$ cat src/rtl/lab1q_pkg.sv
// Shared definitions for the lab1q blocks: control-state encoding and the
// default ROM data width used by the ROM/RAM and prime-tester blocks.
package lab1q_pkg;

  localparam int LAB1Q_WIDTH = 8;

  typedef enum logic [2:0] {
    ST_IDLE  = 3'd0,
    ST_CHECK = 3'd1,
    ST_MOD   = 3'd2,
    ST_TEST  = 3'd3,
    ST_DONE  = 3'd4
  } lab1q_state_t;

endpackage

$ cat src/rtl/lab1q_rem_unit.sv
// Repeated-subtraction remainder engine. A load seeds the running remainder;
// each step subtracts the divisor while the remainder is not below it.
module lab1q_rem_unit
  import lab1q_pkg::*;
#(
  parameter int WIDTH = LAB1Q_WIDTH
) (
  input  logic             clk,
  input  logic             reset,
  input  logic             i_load,
  input  logic [WIDTH-1:0] i_load_val,
  input  logic             i_step,
  input  logic [WIDTH-1:0] i_d,
  output logic [WIDTH-1:0] o_r,
  output logic             o_r_lt_d
);

  logic [WIDTH-1:0] r_rem;

  // Remainder register: load has priority, a step never underflows.
  always_ff @(posedge clk) begin
    if (reset) begin
      r_rem <= '0;
    end else if (i_load) begin
      r_rem <= i_load_val;
    end else if (i_step && !o_r_lt_d) begin
      r_rem <= r_rem - i_d;
    end
  end

  assign o_r      = r_rem;
  assign o_r_lt_d = (r_rem < i_d);

endmodule

$ cat src/rtl/lab1q_prime_tester.sv
// lab1q prime tester: responder end of the start_prime/done/prime handshake.
// Latches num on an accepted start and decides primality by trial division
// using repeated subtraction and an incrementally tracked divisor square.
// Optional build macro LAB1Q_PRIME_ODD_STEP_EN: after divisor 2, only odd
// divisors are tried (same results, shorter test).
module lab1q_prime_tester
  import lab1q_pkg::*;
#(
  parameter int WIDTH = LAB1Q_WIDTH
) (
  input  logic             clk,
  input  logic             reset,
  input  logic             start,
  input  logic [WIDTH-1:0] num,
  output logic             done,
  output logic             prime,
  output logic             busy
);

  localparam int SQW = 2 * WIDTH;

  lab1q_state_t     r_state, w_state_nxt;
  logic [WIDTH-1:0] r_n, w_n_nxt;
  logic [WIDTH-1:0] r_d, w_d_nxt;
  logic [SQW-1:0]   r_sq, w_sq_nxt;
  logic             r_done, w_done_nxt;
  logic             r_prime, w_prime_nxt;
  logic             r_busy, w_busy_nxt;

  logic             w_accept;
  logic             w_rem_load;
  logic [WIDTH-1:0] w_rem_val;
  logic             w_rem_step;
  logic [WIDTH-1:0] w_r;
  logic             w_r_lt_d;
  logic [SQW-1:0]   w_n_ext;
  logic [SQW-1:0]   w_d_ext;

  assign w_n_ext  = {{WIDTH{1'b0}}, r_n};
  assign w_d_ext  = {{WIDTH{1'b0}}, r_d};
  assign w_accept = start && ((r_state == ST_IDLE) || (r_state == ST_DONE));

  lab1q_rem_unit #(.WIDTH(WIDTH)) u_rem (
    .clk        (clk),
    .reset      (reset),
    .i_load     (w_rem_load),
    .i_load_val (w_rem_val),
    .i_step     (w_rem_step),
    .i_d        (r_d),
    .o_r        (w_r),
    .o_r_lt_d   (w_r_lt_d)
  );

  // State, operand and handshake registers; reset aborts any test in flight.
  always_ff @(posedge clk) begin
    if (reset) begin
      r_state <= ST_IDLE;
      r_n     <= '0;
      r_d     <= '0;
      r_sq    <= '0;
      r_done  <= 1'b0;
      r_prime <= 1'b0;
      r_busy  <= 1'b0;
    end else begin
      r_state <= w_state_nxt;
      r_n     <= w_n_nxt;
      r_d     <= w_d_nxt;
      r_sq    <= w_sq_nxt;
      r_done  <= w_done_nxt;
      r_prime <= w_prime_nxt;
      r_busy  <= w_busy_nxt;
    end
  end

  // Next-state logic: trial-division sequencing plus start acceptance, which
  // overrides everything so a start seen in DONE restarts immediately.
  always_comb begin
    w_state_nxt = r_state;
    w_n_nxt     = r_n;
    w_d_nxt     = r_d;
    w_sq_nxt    = r_sq;
    w_done_nxt  = r_done;
    w_prime_nxt = r_prime;
    w_busy_nxt  = r_busy;
    w_rem_load  = 1'b0;
    w_rem_val   = r_n;
    w_rem_step  = 1'b0;

    case (r_state)
      ST_IDLE: begin
        w_busy_nxt = 1'b0;
      end
      ST_CHECK: begin
        if (r_n < WIDTH'(2)) begin
          w_prime_nxt = 1'b0;
          w_state_nxt = ST_DONE;
        end else if (r_sq > w_n_ext) begin
          w_prime_nxt = 1'b1;
          w_state_nxt = ST_DONE;
        end else begin
          w_rem_load  = 1'b1;
          w_rem_val   = r_n;
          w_state_nxt = ST_MOD;
        end
      end
      ST_MOD: begin
        if (!w_r_lt_d) begin
          w_rem_step = 1'b1;
        end else begin
          w_state_nxt = ST_TEST;
        end
      end
      ST_TEST: begin
        if (w_r == '0) begin
          w_prime_nxt = 1'b0;
          w_state_nxt = ST_DONE;
        end else begin
`ifdef LAB1Q_PRIME_ODD_STEP_EN
          if (r_d == WIDTH'(2)) begin
            w_d_nxt  = r_d + WIDTH'(1);
            w_sq_nxt = r_sq + (w_d_ext << 1) + SQW'(1);
          end else begin
            w_d_nxt  = r_d + WIDTH'(2);
            w_sq_nxt = r_sq + (w_d_ext << 2) + SQW'(4);
          end
`else
          w_d_nxt  = r_d + WIDTH'(1);
          w_sq_nxt = r_sq + (w_d_ext << 1) + SQW'(1);
`endif
          w_state_nxt = ST_CHECK;
        end
      end
      ST_DONE: begin
        w_done_nxt = 1'b1;
        w_busy_nxt = 1'b0;
      end
      default: begin
        w_state_nxt = ST_IDLE;
      end
    endcase

    if (w_accept) begin
      w_n_nxt     = num;
      w_d_nxt     = WIDTH'(2);
      w_sq_nxt    = SQW'(4);
      w_rem_load  = 1'b1;
      w_rem_val   = num;
      w_done_nxt  = 1'b0;
      w_prime_nxt = 1'b0;
      w_busy_nxt  = 1'b1;
      w_state_nxt = ST_CHECK;
    end
  end

  assign done  = r_done;
  assign prime = r_prime;
  assign busy  = r_busy;

endmodule

$ cat config.mk
export PLATFORM = ihp-sg13g2
export DESIGN_NAME = lab1q_prime_tester
export DESIGN_NICKNAME = d
export VERILOG_FILES = /design/src/rtl/lab1q_pkg.sv /design/src/rtl/lab1q_rem_unit.sv /design/src/rtl/lab1q_prime_tester.sv
export SDC_FILE = /design/constraint.sdc
export NUM_CORES = 1
export LEC_CHECK = 0
export CAP_MARGIN = 20
export CORE_ASPECT_RATIO = 0.8
export CORE_UTILIZATION = 60
export DETAILED_ROUTE_END_ITERATION = 10
export DONT_BUFFER_PORTS = 1
export PLACE_DENSITY = 0.85
export SYNTH_ARGS = -nofsm -noshare
export SYNTH_HDL_FRONTEND = slang
export SYNTH_SLANG_ARGS = --single-unit
$ cat constraint.sdc
create_clock -name clk -period 1.9 [get_ports clk]
set_clock_uncertainty 0.05 [all_clocks]
set_input_delay 0.19 -clock clk [delete_from_list [all_inputs] [get_ports clk]]
set_output_delay 0.19 -clock clk [all_outputs]
set_load 0.02 [all_outputs]
Word-level counts from Yosys, hierarchy flattened

Index checks and enable logic that the tools add are counted.

Add/sub/neg operators: 4
Order comparisons: 3
Equal/unequal tests: 10
Mux-type cells: 27
Bitwise operators: 2
Reduce and logical (&&, ||, !) cells: 17

Operators by type and width:

| kind                                                       | number |
|---|---|
| two-way mux 8 bit                                          | 3 |
| two-way mux 3 bit                                          | 7 |
| adder 16 x 1 -> 16 bit, second input constant              | 1 |
| adder 16 x 9 -> 16 bit                                     | 1 |
| greater-than comparator 16 x 8 -> 1 bit                    | 1 |
| two-way mux 1 bit                                          | 12 |
| case mux 3 bit (4 select lines)                            | 1 |
| adder 8 x 1 -> 8 bit, second input constant                | 1 |
| logical NOT 8 bit                                          | 1 |
| less-than comparator 8 x 2 -> 1 bit, second input constant | 1 |
| less-than comparator 8 bit                                 | 1 |
| AND reduction 2 bit                                        | 4 |
| nonzero test 2 bit                                         | 4 |
| subtractor 8 bit                                           | 1 |
| equality test 3 x 2 -> 1 bit, second input constant        | 2 |
| two-way mux 2 bit                                          | 3 |
| inequality test 2 bit, second input constant               | 3 |
| inequality test 3 bit, second input constant               | 2 |
| OR reduction 2 bit                                         | 2 |
| equality test 3 x 1 -> 1 bit, second input constant        | 1 |
| equality test 3 bit, second input constant                 | 1 |
| logical NOT 3 bit                                          | 1 |
| AND reduction 3 bit                                        | 1 |
| logical AND 1 bit                                          | 2 |
| 5 further kinds                                            | 6 |

Flip-flop bits (word level): 46
Output and inout port bits: 3
Word-level logic and storage cells: 74

Longest topological paths before layout

Word-level depth: 6
Gate-level depth with buffers: 9

Cells and area by module

From an unflattened synthesis, not the netlist that was laid out.

Cell total of the unflattened synthesis: 395
Area total of the unflattened synthesis: 5720.7 µm²

Modules (own cells, without submodules):

| module             | times used | cells each | area an instance (µm²) |
|---|---|---|---|
| lab1q_prime_tester | 1          | 277        | 4272.8 |
| lab1q_rem_unit     | 1          | 118        | 1447.9 |

Worst setup path before layout

OpenSTA, ideal clock, no wires.

Path kind: reg-to-reg
From: register r_sq[2]
To: register r_sq[13]
Library setup time: 0.122 ns
Data arrival time: 1.341 ns
Setup slack: 0.388 ns
Cell stages (with the launch flop): 10
Buffers on the path: 2
Clock period less this slack: 1.512 ns
Cells stage by stage: dfrbpq_1 buf_16 nor2_2 or3_1 buf_4 a21o_2 a221oi_1 nor2_2 nor4_2 mux2_1

Cells in the longest elaborated chain, start to end: 2

Ends and longest elaborated chain:

| element                | RTL line                  | text |
|---|---|---|
| start, declared        | lab1q_prime_tester.sv:25  | `logic [SQW-1:0] r_sq, w_sq_nxt;` |
| start signal, assigned | lab1q_prime_tester.sv:68  | `r_sq <= w_sq_nxt;` |
| adder 16 x 9 -> 16 bit | lab1q_prime_tester.sv:128 | `w_sq_nxt = r_sq + (w_d_ext << 1) + SQW'(1);` |
| adder 16 x 1 -> 16 bit | lab1q_prime_tester.sv:128 |  |

No other way between the ends.
A chain may end at the register's enable or synchronous reset.

Final worst setup path

From: register r_sq[0]
To: register r_sq[12]

Same word-level chain as after synthesis.

==> flow_summary.ini <==
[timing]
drv_slew = 0
worstMarginPinSlew_ns = 0.304
drv_fanout = 0
rsz0062_at_grt = false
setup_viol = 0
max_freq_mhz = 600
timing.final.crit_period_ns = 1.67
period_share = 0.877
slew_headroom = 0.879
whs_ns = 0.0396
hold_viol_final = 0
setup_tns_ns = 0

[critical_path]
path_max_fanout = 6
cp-endpoint = r_sq[12]
startpoint = r_sq[0]
reg2regPathDepth = 7
crit_arrival_ns = 1.74
worstReg2RegEnd = r_sq[12]
critPathRequiredTime_ns = 1.97
critPathCaptureType = flop
r2r-start = r_sq[0]
rrSetupSlack_ns = 0.23
startpoint_type = flop
timing_worst_setup_path_type = flop to flop

[run_status]
status = completed

[logic_synthesis]
synth_area_leaders = dfrbpq_1 37%, a21oi_1 7.1%, xnor2_1 6.4%
synth_cell_types = 40
syn_area_mm2 = 0.00614
syn_inst = 426
ys_seq_elements = 46
avgSynthCellArea_um2 = 14.4
synth.top_cell.area_share = 0.367
ys.flop_type = dfrbpq_1
synthTopCellsByCount = 48 x a21oi_1, 46 x dfrbpq_1, 43 x nor2_1, 39 x nand2_1, 27 x xnor2_1
ys_seq_area_frac = 0.367
synth_largest_area_cell = dfrbpq_1
ys.warnings.count = 1
yosysMostFrequentCell = a21oi_1

[route]
antenna_left = 0
wl_per_cell_um = 22.9
route.vias.total = 2995
viasPerCell = 6.31
wl_mm = 10.9
first_pass_iters = 4
drc = 0
drt_iter0_drc = 202

[layout]
layout.cells.non_filler = 475
fillCellCount = 519
area_growth_pct = 3.46
fin_nets = 486
num_antenna_cells = 0
drive_above_1_share = 0.0505
utilization = 0.648

[global_route]
metal3_usage = 0.141
grtUsagemetal2 = 0.200
antenna_found_initial = 0
overflow = 0
grt.metal4_usage = 0.000495
grt_pass1_wl_mm = 17.8
grtUsageTotal = 0.0837
grt.busiest_layer = Metal2
grt_pass1_vias = 2864
grt_start_max_net_pins = 11

[clocking]
cts_tree = done
cts_max_path_buffers = 2
cts_max_level = 3
clk_pin_slew_worst_paths_ns = 0.05
post-cts-setup-buffers = 0
numCtsBuffers = 9
cts_num_sinks = 46
cts-root-buf = buf_4
clk_latency_ns = 0.23

[hold_path]
hold_path.class = input port to flop

[place]
gp_congestion = 0.481
placed_cells = 461
io_buffer_count = 0
dp_hpwl_mm = 8.38

[job]
drv_cap = 0

[die]
die-area_mm2 = 0.0186
start_util = 0.626
rows = 23
coreArea_mm2 = 0.00981
die_h_um = 126
nWellTaps = 0
ios = 14
die_x_um = 148

[power]
vdd_ir_drop_max_mv = 3.08
cellPowerDensity_mw_per_mm2 = 319
leakagePower_nw = 237
-- state kept, by name, summed over array words and instances, names as in the netlist --
signal	flops
busy	1
r_n	8
done	1
r_state	3
u_rem.o_r	8
r_sq	16
prime	1
r_d	8
-- repair_timing --
action,in CTS,in global routing
gates resized for setup,0,0
hold endpoints to repair,10,0
hold buffers,2,0
-- worst min-delay path by stage --
stage | from | to | slack [ns] | cells after the start
after floorplan | r_n[0] | r_n[0] | 0.24 | 2
final | num[5] | r_n[5] | 0.04 | 2
after global routing | num[0] | r_n[0] | 0.01 | 2
after detailed placement | reset | r_n[1] | 0.20 | 1
after global placement | reset | r_n[1] | 0.20 | 1
after CTS | num[7] | r_n[7] | 0.0009 | 2
-- power breakdown --
| group | switching, mW | internal (mW) | total (mW) |
|---|---|---|---|
| clock | 0.215 | 0.177 | 0.393 |
| combinational | 0.145 | 0.0960 | 0.241 |
| sequential | 0.0354 | 1.36 | 1.40 |
-- layout by cell type, fill, tap and decap left out, types with 7 or more instances in the layout --
cell type and count:
a21oi_1 48, dfrbpq_1 46, tiehi 46, nor2_1 43
nand2_1 39, xnor2_1 27, inv_1 24, o21ai_1 22
buf_1 21, nand2b_1 16, nor3_1 15, and2_1 12
nor4_1 11, nor2b_1 11, nand3_1 9, a221oi_1 9
buf_4 9, mux2_1 8, or4_1 7
-- through the flow --
step	instance area, µm²	worst slack, ns	total power [mW]
final	6360	0.233	2.03
after detailed placement	6170	0.272	1.64
after CTS	6350	0.255	2.04
after global placement	6170	0.334	1.63
after floorplan	6470	0.388	1.61
after global routing	6360	0.109	2.11
-- routing by layer --
metal / routed length (µm) / vias to the layer above
Metal1: - / 1544
Metal2: 5290 / 1349
Metal3: 4990 / 98
Metal4: 537 / 4
Metal5: 53 / -
-- worst max-delay path, cell delays in order, from the launching register on --
cell and delay [ns]:
dfrbpq_1 0.26, nor2_1 0.09, or3_1 0.22, a21o_2 0.17, a221oi_1 0.28, nor2_2 0.14, nor3_1 0.15, mux2_1 0.19
-- cells by family (layout without fill, tap and decap cells) --
family / after synthesis / in the layout / synth area share
other: 1 / 46 / 0.00118
buffers and inverters: 54 / 58 / 0.0939
muxes: 8 / 8 / 0.0236
AOI/OAI and AO/OA: 91 / 91 / 0.149
xor gates and xnor gates: 28 / 28 / 0.0662
DFF: 46 / 46 / 0.367
and+or+nand+nor: 198 / 198 / 0.299
-- layout make-up --
cell class	count	area, µm²	share of cell area
tie cells	46	334	0.0525
multi-input cells	325	3310	0.520
inverters	23	127	0.0200
repair buffers	24	194	0.0305
flip-flops and latches	46	2250	0.355
clock buffers	9	131	0.0206
clock inverters	2	10.9	0.00171
(Power assumes the default switching activity.)
